File: config.mk
export PLATFORM = asap7
export DESIGN_NAME = decode_queue_ctrl
export DESIGN_NICKNAME = d
export VERILOG_FILES = /design/src/rtl/decode_queue_ctrl.sv
export SDC_FILE = /design/constraint.sdc
export NUM_CORES = 1
export LEC_CHECK = 0
export ABC_AREA = 1
export BUFFER_PORTS_ARGS = -buffer_cell BUFx3_ASAP7_75t_R
export CORE_ASPECT_RATIO = 1.2
export CORE_MARGIN = 1
export CORE_UTILIZATION = 55
export CORNER = BC
export CTS_CLUSTER_SIZE = 10
export DETAILED_ROUTE_END_ITERATION = 12
export PLACE_DENSITY = 0.84
export RECOVER_POWER = 25
export REMOVE_ABC_BUFFERS = 1
export SLEW_MARGIN = 15
export SYNTH_ARGS = -nofsm -noshare
export SYNTH_HDL_FRONTEND = slang
export SYNTH_SLANG_ARGS = --single-unit
File: constraint.sdc
# times in ps, capacitances in fF
create_clock -name clk -period 850 [get_ports clk]
set_input_delay 85 -clock clk [delete_from_list [all_inputs] [get_ports clk]]
set_output_delay 85 -clock clk [all_outputs]
set_load 0.5 [all_outputs]
File: src/rtl/decode_queue_ctrl.sv
// Decode-to-rename decoupling queue: a small FIFO of decoded bundles with
// valid/ready on both sides, a synchronous flush and an occupancy count.
module decode_queue_ctrl #(
  parameter int unsigned DEPTH = 4,
  parameter int unsigned PC_W  = 12
) (
  input  logic                         clk,
  input  logic                         rst,
  input  logic                         flush,
  input  logic                         in_valid,
  output logic                         in_ready,
  input  logic [PC_W-1:0]              in_pc,
  input  logic [31:0]                  in_instr,
  input  logic [6:0]                   in_c_sig,
  input  logic [2:0]                   in_alu_sig,
  input  logic [31:0]                  in_imm,
  output logic                         out_valid,
  input  logic                         out_ready,
  output logic [PC_W-1:0]              out_pc,
  output logic [31:0]                  out_instr,
  output logic [6:0]                   out_c_sig,
  output logic [2:0]                   out_alu_sig,
  output logic [31:0]                  out_imm,
  output logic [$clog2(DEPTH+1)-1:0]   count,
  output logic                         illegal
);

  localparam int unsigned CW = $clog2(DEPTH + 1);
  localparam int unsigned PW = $clog2(DEPTH);

  typedef enum logic [1:0] {StEmpty, StActive, StFull} state_e;

  typedef struct packed {
    logic [PC_W-1:0] pc;
    logic [31:0]     instr;
    logic [6:0]      c_sig;
    logic [2:0]      alu_sig;
    logic [31:0]     imm;
  } bundle_t;

  state_e        state_q, state_d;
  logic [PW-1:0] wr_ptr_q, wr_ptr_d;
  logic [PW-1:0] rd_ptr_q, rd_ptr_d;
  logic [CW-1:0] count_q, count_d;
  bundle_t       mem_q [DEPTH];
  bundle_t       mem_d [DEPTH];
  bundle_t       head;
  logic          push, pop;

  // in_ready ignores out_ready, so a full queue refuses pushes even while popping.
  assign in_ready  = !rst && (state_q != StFull) && !flush;
  assign out_valid = (state_q != StEmpty) && !flush;
  assign push      = in_valid && in_ready;
  assign pop       = out_valid && out_ready;
  assign count     = count_q;

  // Head fields are forced to zero whenever no valid head is presented.
  always_comb begin
    head = '0;
    if (out_valid) begin
      head = mem_q[rd_ptr_q];
    end
    out_pc      = head.pc;
    out_instr   = head.instr;
    out_c_sig   = head.c_sig;
    out_alu_sig = head.alu_sig;
    out_imm     = head.imm;
    illegal     = out_valid && (head.c_sig == 7'd0) && (head.instr != 32'd0);
  end

  // Next-state: storage write, pointer/count update, state derived from next count.
  always_comb begin
    mem_d    = mem_q;
    wr_ptr_d = wr_ptr_q;
    rd_ptr_d = rd_ptr_q;
    count_d  = count_q;
    state_d  = state_q;
    if (flush) begin
      wr_ptr_d = '0;
      rd_ptr_d = '0;
      count_d  = '0;
      state_d  = StEmpty;
    end else begin
      if (push) begin
        mem_d[wr_ptr_q] = '{pc: in_pc, instr: in_instr, c_sig: in_c_sig,
                            alu_sig: in_alu_sig, imm: in_imm};
        wr_ptr_d        = wr_ptr_q + PW'(1);
      end
      if (pop) begin
        rd_ptr_d = rd_ptr_q + PW'(1);
      end
      count_d = count_q + CW'(push) - CW'(pop);
      if (count_d == '0) begin
        state_d = StEmpty;
      end else if (count_d == CW'(DEPTH)) begin
        state_d = StFull;
      end else begin
        state_d = StActive;
      end
    end
  end

  // State register; reset drops every entry.
  always_ff @(posedge clk or posedge rst) begin
    if (rst) begin
      state_q  <= StEmpty;
      wr_ptr_q <= '0;
      rd_ptr_q <= '0;
      count_q  <= '0;
      for (int i = 0; i < DEPTH; i++) begin
        mem_q[i] <= '0;
      end
    end else begin
      state_q  <= state_d;
      wr_ptr_q <= wr_ptr_d;
      rd_ptr_q <= rd_ptr_d;
      count_q  <= count_d;
      mem_q    <= mem_d;
    end
  end

endmodule

* After elaboration in Yosys (flattened, before gate mapping)
Index checks and enable logic that the tools add are counted.
Word-level totals: bits in registers 353, input bits 91, word-level logic and storage cells 68, output and inout bits 92
Cells by class: bitwise operators 3, equality and inequality tests 2, multiplexer cells 15, order comparisons 3, reduce and logical (&&, ||, !) cells 17, add/sub/neg operators 4
Operators by type and width (count):
- 344-bit bitwise mux | 1
- 86-bit two-way mux | 4
- 86-bit binary-select mux with 2-bit select | 1
- 86-bit demux with 2-bit select | 1
- 32-bit nonzero test | 1
- 2-bit two-way mux | 7
- 1-bit logical AND | 8
- 7-bit logical NOT | 1
- 3-bit greater-or-equal comparator (second input constant) | 2
- 2-bit inverter with 3-bit output | 2
- 2-bit nonzero test | 3
- 2-bit by 1-bit adder with 2-bit output (second input constant) | 2
- 3-bit by 1-bit adder with 3-bit output | 1
- 3-bit equality test (second input constant) | 1
- 3-bit logical NOT | 1
- 3-bit by 1-bit < comparator with 1-bit output (second input constant) | 1
- 3-bit two-way mux | 1
- 3-bit by 1-bit subtractor with 3-bit output | 1
- 1-bit logical NOT | 2
- 2-bit != test (second input constant) | 1
- 2-bit AND reduction | 1
- 1-bit inverter | 1

* Longest topological paths before layout
Gate-level depths: netlist of run 1.
depth in word-level cells 10, gate-level depth with buffers 13, gate-level depth less buffers 11

* Least setup slack after synthesis of run 1
No wires, ideal clock.
path kind input to register, start input rst, end register state_q[1], setup time 14.6 ps, stages on the path 10, buffers on the path 0, setup slack 152.1 ps, arrival 683.3 ps, required time 835.4 ps, cells stage by stage INVx2 > AND4x2 > XOR2x2 > NAND2x1 > FAx1 > INVx1 > AND2x2 > OR3x1 > NOR2x1 > AND2x2
Between the ends: cells in the longest elaborated chain, start to end 10, elaborated cells on any way between the ends 11, classes of those cells add/sub: 2; eq/ne: 1; mux: 3; reduce/logical: 5
RTL lines:
- start: declaration | line 8 | input logic rst,
- 1-bit logical NOT (no source line) *
- 1-bit logical AND * (2 in a row) | line 51 | assign in_ready = !rst && (state_q != StFull) && !flush;
- 1-bit logical AND * | line 53 | assign push = in_valid && in_ready;
- 3-bit by 1-bit adder with 3-bit output * | line 92 | count_d = count_q + CW'(push) - CW'(pop);
- 3-bit by 1-bit subtractor with 3-bit output * | line 92
- 3-bit equality test | line 95 | end else if (count_d == CW'(DEPTH)) begin
- 2-bit two-way mux | line 95
- 2-bit two-way mux * | line 93 | if (count_d == '0) begin
- 2-bit two-way mux * | line 78 | if (flush) begin
- named net state_d[1] | line 41 | state_e state_q, state_d;
- end signal: assignment | line 106 | state_q <= StEmpty;
- end signal: assignment | line 114 | state_q <= state_d;
- end: declaration | line 41
The timed path passes the listed nets; every way through them passes the cells marked *. A chain may end at the register's enable or synchronous reset.

* Worst setup path after layout of run 1
start register rd_ptr_q[1], end output illegal
Between the ends: cells in the longest elaborated chain, start to end 8, elaborated cells on any way between the ends 9, classes of those cells mux: 4; bitwise: 1; reduce/logical: 4
RTL lines:
- start: declaration | line 43 | logic [PW-1:0] rd_ptr_q, rd_ptr_d;
- start signal: assignment | line 116 | rd_ptr_q <= rd_ptr_d;
- 2-bit inverter with 3-bit output (not written as such) * | line 61 | head = mem_q[rd_ptr_q];
- 86-bit binary-select mux with 2-bit select * | line 61
- 86-bit two-way mux (not written as such) * (2 in a row) | line 61
- 86-bit two-way mux * | line 60 | if (out_valid) begin
- parallel branches: the longest is 2 deep, another holds 32-bit nonzero test
- 1-bit logical AND * | line 68 | illegal = out_valid && (head.c_sig == 7'd0) && (head.instr != 32'd0);
- end: declaration | line 25 | output logic illegal
Mark *: on every way between the ends. The select of a mux whose other input is x is not followed.

==> run_results.csv, run 1 <==
group,metric,value,unit
logic_synthesis,synth_area_per_cell,0.147,um^2
outcome,failed_checks,"max-capacitance violations, max-slew violations",
cts,cts.sink_count,353,
logic_synthesis,synth_simple_gate_area_share,0.172,
outcome,outcome,"complete, but fails checks",
cells_and_area,area.growth.synth_to_final,12.8,%
min_path,worstHoldPathType,"primary input to flop",
detailed_routing,route.vias.total,18231,
setup_path,timing.reg2reg.worst_path_depth,7,
cts,clock_latency_on_the_worst_skew_pair,71,ps
floorplan,height_of_the_die,26.5,um
global_routing,grt_start_max_net_pins,135,
timing,finalMaxSlewViolations,109,
logic_synthesis,post_synth_fa_ha_maj_area_fraction,0.000740,
logic_synthesis,synth_sequential_area_ratio,0.485,
setup_path,worstSetupStartpointType,"flop",
detailed_routing,detail-route-antenna-nets,0,
cells_and_area,final_nets,2410,
timing,slew-limit-headroom,-0.135,
placed_design,place.port_buffers,182,
cts,root_buf_cell,"BUFx8",
setup_path,critical_path_peak_fanout,63,
timing,fmax,1730,MHz
cts,clk_path_buf_depth,3,
floorplan,design.core.area,496,um^2
floorplan,fp.dieArea,595,um^2
logic_synthesis,postSynthCellCount,1871,
logic_synthesis,synth_top_cells_by_area,"DFFASRHQNx1, OA21x2, NAND2x1",
power,power.density_cell_area,8500,nW/um^2
min_path,hold_path.startpoint,"flush",
global_routing,globalRouteOverflowTotal,0,
timing,fin_hold_ws,25.5,ps
timing,period_needed,579,ps
floorplan,floorplan.initialDensity,0.556,
logic_synthesis,yosysWarnings,1,
cts,worst_setup_hold_path_clk_slew,9,ps
timing,finalCritPeriodShare,0.681,
detailed_routing,avgViaCountPerCell,7.29,
setup_path,cp_startpoint,"rd_ptr_q[1]$_DFFE_PP0P_",
placed_design,dp.final_hpwl,3260,um
floorplan,io_pins,183,
cts,post-cts-setup-buffer-count,0,
setup_path,critPathArrivalTime,494,ps
setup_path,rr_startpoint,"state_q[0]$_DFF_PP0_",
global_routing,grt_pass1_wl,8850,um
logic_synthesis,dominantRegCellSynth,"DFFASRHQNx1",
cts,tritoncts,"built",
placed_design,routabilityCongestion,0.552,
run,max_cap_viol_count,1,
cts,cts_buffers,41,
setup_path,setup.worst_path.end,"illegal",
logic_synthesis,synth_top_cell_by_area,"DFFASRHQNx1",
setup_path,timing.critical_path.required,765,ps
logic_synthesis,netlist_area,276,um^2
cts,cts_hold_repair.buffers,0,
cells_and_area,num_antenna_cells,0,
timing,final_setup_violation_count,0,
setup_path,setup.worst_path.class,"flop to primary output",
detailed_routing,drt-total-wl,5460,um
global_routing,via_count_of_the_first_global_routing_pass,17320,
floorplan,die_width,22.4,um
detailed_routing,drt_iter0_markers,348,
logic_synthesis,ys_types,34,
logic_synthesis,synthArstFlopShare,1.00,
detailed_routing,number_of_iterations_in_the_first_detailed_routing_pass,4,
logic_synthesis,yosys.area_share.xor_xnor,0.00175,
power,vdd.ir_drop.worst,3.16,mV
logic_synthesis,synth_comb_area_leader,"compound AO/OA/AOI/OAI gates",
timing,rsz0062_at_grt,"false",
logic_synthesis,synth-compound-area-share,0.262,
cells_and_area,drive_gt1_frac,0.291,
timing,finalHoldViolCount,0,
setup_path,critPathCaptureType,"primary output",
timing,fin_worst_skew,6.64,ps
global_routing,gr-usage-all-layers,0.112,
logic_synthesis,ys_ff_latch,353,
cts,cts-resized-gates,0,
cts,htree_levels,2,
setup_path,r2r-end,"mem_q[276]$_DFFE_PP0P_",
power,p_leak,0.176,uW
timing,finalSetupTns,0,ps
cells_and_area,fillers,2495,
timing,worstMarginPinSlew,363,ps
floorplan,floorplan.rows,90,
logic_synthesis,synth_top_area_share,0.485,
detailed_routing,detail_route.wl_per_cell,2.18,um
setup_path,rrSetupSlack,458,ps
detailed_routing,route.detailed.drc,0,
==> final cells by class <==
cell class	count	area [um^2]	share of cell area
clock buffer	41	12.4	0.0399
clock inverter	4	1.01	0.00323
inverter	118	5.39	0.0173
multi-input combinational	1255	120	0.387
sequential	353	134	0.430
tap	180	5.25	0.0169
tie	353	15.4	0.0496
timing repair buffer	196	17.5	0.0561
==> placed cells by master, fill, tap and decap left out, types with 3 or more instances in the layout <==
| cell type | n |
|---|---|
| XOR2x2 | 3 |
| BUFx2 | 3 |
| BUFx3 | 187 |
| BUFx16f | 36 |
| AND3x1 | 4 |
| BUFx8 | 5 |
| DFFASRHQNx1 | 353 |
| OA21x2 | 345 |
| OAI21x1 | 68 |
| OR2x2 | 30 |
| NAND2x1 | 402 |
| AO21x1 | 205 |
| AOI21x1 | 90 |
| AND2x2 | 43 |
| INVx1 | 112 |
| TIEHIx1 | 353 |
| BUFx6f | 6 |
| NOR2x1 | 52 |
==> worst min path at each step <==
stage | depth (start not counted) | slack (ps) | to
detailed placement | 2 | 47 | mem_q[152]$_DFFE_PP0P_
global route | 2 | 21 | state_q[0]$_DFF_PP0_
finish | 2 | 26 | state_q[0]$_DFF_PP0_
CTS | 2 | 22 | state_q[0]$_DFF_PP0_
floorplan | 2 | 46 | mem_q[214]$_DFFE_PP0P_
global placement | 2 | 47 | mem_q[140]$_DFFE_PP0P_
==> state kept, by name (all words and copies together) (netlist names) <==
signal,count
wr_ptr_q,2
count,3
rd_ptr_q,2
state_q,2
mem_q,344
==> synthesized netlist by cell type, drive strengths merged (4+ instances only) <==
| cell type | count |
|---|---|
| INV | 118 |
| AOI21 | 90 |
| AND2 | 43 |
| OAI21 | 68 |
| AO21 | 205 |
| DFFASRHQN | 353 |
| AND3 | 4 |
| OR2 | 32 |
| OA21 | 345 |
| BUF | 144 |
| NOR2 | 52 |
| NAND2 | 403 |
==> stage by stage <==
step | cells | instance area, um^2 | utilization | setup WS [ps] | total power (uW)
6_report | 2500 | 311 | 0.627 | 271 | 2640
5_1_grt | 2500 | 311 | 0.627 | 251 | 2720
4_1_cts | 2500 | 311 | 0.627 | 275 | 2640
3_5_place_dp | 2455 | 298 | 0.600 | 351 | 1960
3_3_place_gp | 2455 | 298 | 0.600 | 355 | 1950
2_1_floorplan | 2079 | 275 | - | -258 | 1880
==> per-layer routing <==
metal | wire (um) | global-route usage
M2 | 1870 | 0.256
M3 | 2770 | 0.232
M4 | 590 | 0.0253
M5 | 226 | 0.0345
M6 | 0 | 0
M7 | 0 | 0
==> report_power, final <==
part	switching, uW	leakage, uW	internal, uW
combinational	512	0.118	536
sequential	107	0.0449	808
clock	262	0.0131	420
total	881	0.176	1760
==> critical path, cell delays in order (launching register included) <==
cell and delay (ps):
DFFASRHQNx1 37, BUFx3 49, INVx4 84, BUFx3 76, OAI21x1 23, NOR2x1 13
OAI21x1 10, NAND2x1 17, NOR2x1 11, NAND2x1 12, NOR2x1 12, AOI21x1 10
BUFx3 13
==> cell families after synthesis <==
group | Yosys count
buffers and inverters | 262
adder cells (fa/ha/maj) | 1
flip-flops | 353
AND/OR/NAND/NOR | 539
XOR/XNOR | 3
AO/OA/AOI/OAI | 712
other | 1
No activity file was read; power rests on OpenSTA's default activity.
==> run 2: changes to the inputs <==
clock period = 580 ps   (was 850 ps; I/O delays follow)
==> run_results.csv, run 2 (same netlist as run 1, synthesis figures left out) <==
group,metric,value,unit
detailed_routing,detail_route.wl_per_cell,2.20,um
cts,clock_latency_on_the_worst_skew_pair,71,ps
detailed_routing,route.vias.total,18685,
cells_and_area,flip_flop_count_of_the_largest_register_all_copies_and_words_added,344,
setup_path,timing.critical_path.required,522,ps
floorplan,floorplan.rows,90,
setup_path,critical_path_peak_fanout,101,
cells_and_area,fillers,2466,
detailed_routing,top_layer,"M5",
cells_and_area,num_antenna_cells,0,
timing,final_setup_violation_count,0,
cells_and_area,seq_area,134,um^2
timing,worst_slack,105,ps
detailed_routing,avgViaCountPerCell,7.30,
placed_design,dp.final_hpwl,3460,um
cts,htree_levels,2,
global_routing,via_count_of_the_first_global_routing_pass,17232,
cells_and_area,post-route-cell-area,316,um^2
global_routing,grt_start_max_net_pins,120,
cells_and_area,final_nets,2471,
detailed_routing,number_of_iterations_in_the_first_detailed_routing_pass,4,
cts,cts.sink_count,353,
detailed_routing,drt-total-wl,5620,um
setup_path,setup.worst_path.class,"flop to primary output",
run,max_cap_viol_count,0,
timing,finalHoldViolCount,0,
cells_and_area,most_common_library_cell_in_the_layout_ignoring_fill_and_taps,"NAND2x1",
global_routing,globalRouteOverflowTotal,0,
detailed_routing,detail-route-antenna-nets,0,
cells_and_area,area.growth.synth_to_final,14.5,%
cells_and_area,drive_gt1_frac,0.309,
timing,fmax,2100,MHz
detailed_routing,dr_wl_m4,609,um
timing,fin_worst_skew,7.85,ps
floorplan,height_of_the_die,26.5,um
cts,clk_path_buf_depth,3,
cells_and_area,layout.cells.most_common_list,"NAND2x1, DFFASRHQNx1, TIEHIx1",
detailed_routing,route.detailed.drc,0,
power,p_leak,0.180,uW
cts,root_buf_cell,"BUFx8",
floorplan,design.core.area,496,um^2
floorplan,die_width,22.4,um
floorplan,floorplan.initialDensity,0.556,
detailed_routing,wirelength_m2,1940,um
power,vdd.ir_drop.worst,5.17,mV
cts,cts_buffers,41,
global_routing,gr-usage-all-layers,0.113,
setup_path,critPathArrivalTime,417,ps
floorplan,io_pins,183,
cells_and_area,registers.top_by_ff_count,"mem_q",
placed_design,dpl_cell_area,299,um^2
outcome,outcome,"finished clean",
placed_design,place.port_buffers,182,
placed_design,routabilityCongestion,0.563,
floorplan,fp.dieArea,595,um^2
global_routing,grt_pass1_wl,8950,um
timing,finalCritPeriodShare,0.819,
detailed_routing,detailroute.wirelength.m3,2920,um
power,power.density_cell_area,12300,nW/um^2
timing,rsz0062_at_grt,"false",
cts,worst_setup_hold_path_clk_slew,10,ps
timing,worstMarginPinSlew,259,ps
setup_path,worstSetupStartpointType,"flop",
timing,slew-limit-headroom,0.190,
setup_path,critPathCaptureType,"primary output",
min_path,worstHoldPathType,"primary input to flop",
timing,period_needed,475,ps
timing,finalMaxSlewViolations,0,
cts,tritoncts,"built",
cells_and_area,multiInputGateArea,120,um^2
placed_design,dp_worst_setup_slack,167,ps
detailed_routing,drt_iter0_markers,397,
## run 2: cell types whose count changed in the layout (fill, tap and decap cells not counted), sizes merged
cell | previous run | this run
CKINVDC | 2 | 0
BUF | 237 | 300
## run 2: per-layer routing
| layer | GRT usage | vias to the layer above |
|---|---|---|
| M1 | - | 6737 |
| M2 | 0.262 | 10538 |
| M3 | 0.239 | 1255 |
| M4 | 0.0291 | 155 |
| M5 | 0.0248 | 0 |
| M6 | 0 | 0 |
| M7 | 0 | - |
## run 2: worst paths after layout
check	from	end	slack [ps]	cells after the start
setup / recovery	rd_ptr_q[0]$_DFFE_PP0P_	illegal	105	10
hold / removal	in_imm[15]	mem_q[187]$_DFFE_PP0P_	4	2
setup reg to reg	state_q[0]$_DFF_PP0_	mem_q[165]$_DFFE_PP0P_	235	7
hold reg to reg	mem_q[149]$_DFFE_PP0P_	mem_q[149]$_DFFE_PP0P_	47	2
max in group asynchronous	rst	mem_q[147]$_DFFE_PP0P_	312	5
min in group asynchronous	rst	mem_q[201]$_DFFE_PP0P_	5	3
## run 2: metrics by stage
step	hold slack [ps]	instances	TNS (ps)	util	total power, uW
finish	4.17	2561	0	0.636	3890
detailed placement	46.6	2469	0	0.603	2870
CTS	0.0212	2531	0	0.632	3890
floorplan	45.8	2079	-109633	-	2760
global placement	46.7	2469	0	0.603	2850
global route	0.0573	2561	0	0.636	4010
## run 2: where the power goes
part           leakage, uW  switching [uW]  internal (uW)
combinational        0.122             754            781
clock               0.0134             373            637
sequential          0.0449             159           1180
total                0.180            1290           2600
## run 2: area by class of cell
class / count / share of cell area
flip-flops and latches: 353 / 0.424
multi-input cells: 1255 / 0.381
repair buffers: 257 / 0.0702
tie cells: 353 / 0.0489
clock buffers: 43 / 0.0414
inverters: 118 / 0.0171
well taps: 180 / 0.0166
clock inverters: 2 / 0.000785
## run 2: timing repair
action	CTS	global route
hold buffers	17	29
hold endpoints to repair	45	60
gates resized for setup	0	0
setup buffers	0	0
## run 2: worst max-delay path, cell delays in order (launching register included)
cell and delay [ps]:
DFFASRHQNx1 83, BUFx6f 42, AND2x2 49, NOR2x1 10, OAI21x1 11, NAND2x1 19
NOR2x1 12, NAND2x1 12, NOR2x1 10, AOI21x1 10, BUFx3 13
==> run 3: changes to the inputs <==
PLACE_DENSITY = 0.87   (was 0.84)
clock period = 430 ps   (was 580 ps; I/O delays follow)
==> run_results.csv, run 3 (same netlist as run 1, synthesis figures left out) <==
group,metric,value,unit
cells_and_area,layout.cells.most_common_list,"NAND2x1, DFFASRHQNx1, TIEHIx1",
setup_path,setup.worst_path.end,"illegal",
min_path,hold_path.startpoint,"in_valid",
setup_path,worstSetupPathDepth,10,
cells_and_area,finalCoreUtilization,0.662,
setup_path,rrSetupSlack,123,ps
cts,post-cts-setup-buffer-count,0,
floorplan,floorplan.rows,90,
cells_and_area,registers.top_by_ff_count,"mem_q",
setup_path,cpMaxStageDelayCell,"AND2x2",
floorplan,die_width,22.4,um
setup_path,cell_chain_critical_path,"BUFx6f > AND2x2 > NOR2x1 > OAI21x1 > NAND2x1 > NOR2x1 > NAND2x1 > NOR2x1 > AOI21x1 > BUFx3",
cts,htree_levels,2,
setup_path,rr_startpoint,"state_q[1]$_DFF_PP0_",
timing,final_setup_violation_count,27,
timing,fin_worst_skew,7.06,ps
outcome,failed_checks,"max-capacitance violations, max-slew violations, negative setup slack",
timing,rsz0062_at_grt,"false",
detailed_routing,route.vias.total,19312,
cts,cts_buffers,41,
power,power.density_cell_area,16100,nW/um^2
setup_path,worstSetupStartpointType,"flop",
detailed_routing,detailroute.wirelength.m3,3020,um
cells_and_area,fillers,2385,
global_routing,grt_pass1_wl,9320,um
setup_path,critPathArrivalTime,486,ps
cts,cts_hold_repair.buffers,187,
floorplan,floorplan.initialDensity,0.556,
timing,worst_slack,-99.3,ps
global_routing,globalRouteOverflowTotal,0,
setup_path,critical_path.most_common_cell,"NOR2x1",
cts,cts-resized-gates,0,
cells_and_area,area.growth.synth_to_final,19.0,%
outcome,outcome,"complete, but fails checks",
power,combinationalPowerShare,0.398,
floorplan,design.core.area,496,um^2
cells_and_area,drive_gt1_frac,0.352,
placed_design,place.port_buffers,182,
cts,tritoncts,"built",
cells_and_area,seq_area,134,um^2
setup_path,setup.worst_path.class,"flop to primary output",
setup_path,slowest_delay,75,ps
min_path,worstHoldPathType,"primary input to flop",
power,power.clock.fraction,0.259,
cells_and_area,num_antenna_cells,0,
power,p_leak,0.190,uW
timing,fmax,1890,MHz
placed_design,dp_worst_setup_slack,109,ps
run,max_cap_viol_count,1,
floorplan,height_of_the_die,26.5,um
timing,slew-limit-headroom,-0.545,
cts,cts.sink_count,353,
detailed_routing,drt_iter0_markers,489,
setup_path,critical_path_peak_fanout,140,
detailed_routing,drt-total-wl,5780,um
cells_and_area,flip_flop_count_of_the_largest_register_all_copies_and_words_added,344,
cts,clock_latency_on_the_worst_skew_pair,72,ps
power,cell_internal_pwr,3520,uW
timing,finalCritPeriodShare,1.23,
placed_design,dp.final_hpwl,3570,um
cts,clk_path_buf_depth,3,
floorplan,io_pins,183,
setup_path,timing.reg2reg.worst_path_depth,8,
timing,finalSetupTns,-989,ps
power,fin_total_pwr,5290,uW
timing,finalHoldViolCount,0,
cells_and_area,most_common_library_cell_in_the_layout_ignoring_fill_and_taps,"NAND2x1",
power,total_switching_power,1760,uW
setup_path,buffers_inverters_on_critical_path,2,
global_routing,grt_start_max_net_pins,141,
cts,root_buf_cell,"BUFx8",
power,switching_share,0.334,
setup_path,critPathCaptureType,"primary output",
detailed_routing,dr_wl_m4,679,um
setup_path,cp_startpoint,"rd_ptr_q[0]$_DFFE_PP0P_",
cells_and_area,final_nets,2627,
detailed_routing,wirelength_m2,1910,um
power,vdd.ir_drop.worst,6.08,mV
detailed_routing,detail_route.wl_per_cell,2.13,um
detailed_routing,detail-route-antenna-nets,0,
global_routing,via_count_of_the_first_global_routing_pass,18148,
setup_path,critPathTopFamily,"simple AND/OR/NAND/NOR gates",
global_routing,gr-usage-all-layers,0.117,
floorplan,fp.dieArea,595,um^2
detailed_routing,number_of_iterations_in_the_first_detailed_routing_pass,4,
placed_design,routabilityCongestion,0.567,
cts,worst_setup_hold_path_clk_slew,9,ps
timing,fin_hold_ws,6.91,ps
detailed_routing,route.detailed.drc,0,
cells_and_area,multiInputGateArea,120,um^2
power,power_share_of_the_sequential_group,0.343,
timing,period_needed,529,ps
setup_path,r2r-end,"mem_q[285]$_DFFE_PP0P_",
timing,worstMarginPinSlew,494,ps
setup_path,timing.critical_path.required,387,ps
timing,finalMaxSlewViolations,203,
detailed_routing,avgViaCountPerCell,7.11,
## run 3: cell types whose count changed in the layout (fill, tap and decap cells not counted), sizes merged
cell,before,now
BUF,300,455
CKINVDC,0,2
INV,120,119
## run 3: cell type report
class                           count  area share
Clock buffer                       42      0.0388
Clock inverter                      3     0.00280
Inverter                          118      0.0164
Multi-Input combinational cell   1255       0.367
Sequential cell                   353       0.408
Tap cell                          180      0.0160
Tie cell                          353      0.0471
Timing Repair Buffer              413       0.104
## run 3: worst reg2reg max path, stage by stage (launching register included)
cell,delay [ps]
DFFASRHQNx1,38
INVx1,11
NAND2x1,12
AND4x2,35
INVx3,8
OR3x4,52
BUFx3,98
NAND2x1,18
OA21x2,17
## run 3: worst min path at each step
stage                         endpoint  slack (ps)  cells past startpoint
6_report       wr_ptr_q[0]$_DFFE_PP0P_           7                      4
3_5_place_dp    mem_q[150]$_DFFE_PP0P_          47                      2
2_1_floorplan     state_q[0]$_DFF_PP0_          37                      1
3_3_place_gp    mem_q[243]$_DFFE_PP0P_          47                      2
4_1_cts        wr_ptr_q[0]$_DFFE_PP0P_           3                      4
5_1_grt        wr_ptr_q[0]$_DFFE_PP0P_           4                      4
## run 3: per-layer routing
| layer | share of wire | GRT usage |
|---|---|---|
| M7 | 0 | 0 |
| M6 | 0 | 0 |
| M5 | 0.030 | 0.0244 |
| M4 | 0.12 | 0.0261 |
| M3 | 0.52 | 0.251 |
| M2 | 0.33 | 0.272 |
## run 3: power groups by stage
stage | Sequential, uW | Combinational, uW | Clock [uW]
floorplan | 1900 | 1680 | 0
detailed placement | 1820 | 2030 | 0
CTS | 1810 | 2080 | 1370
global route | 1830 | 2190 | 1420
global placement | 1820 | 2010 | 0
finish | 1810 | 2110 | 1370
## run 3: metrics by stage
| stage | area (um^2) | instances |
|---|---|---|
| after global routing | 328 | 2717 |
| after global placement | 301 | 2483 |
| after CTS | 328 | 2715 |
| final | 328 | 2717 |
| after floorplan | 275 | 2079 |
| after detailed placement | 301 | 2483 |
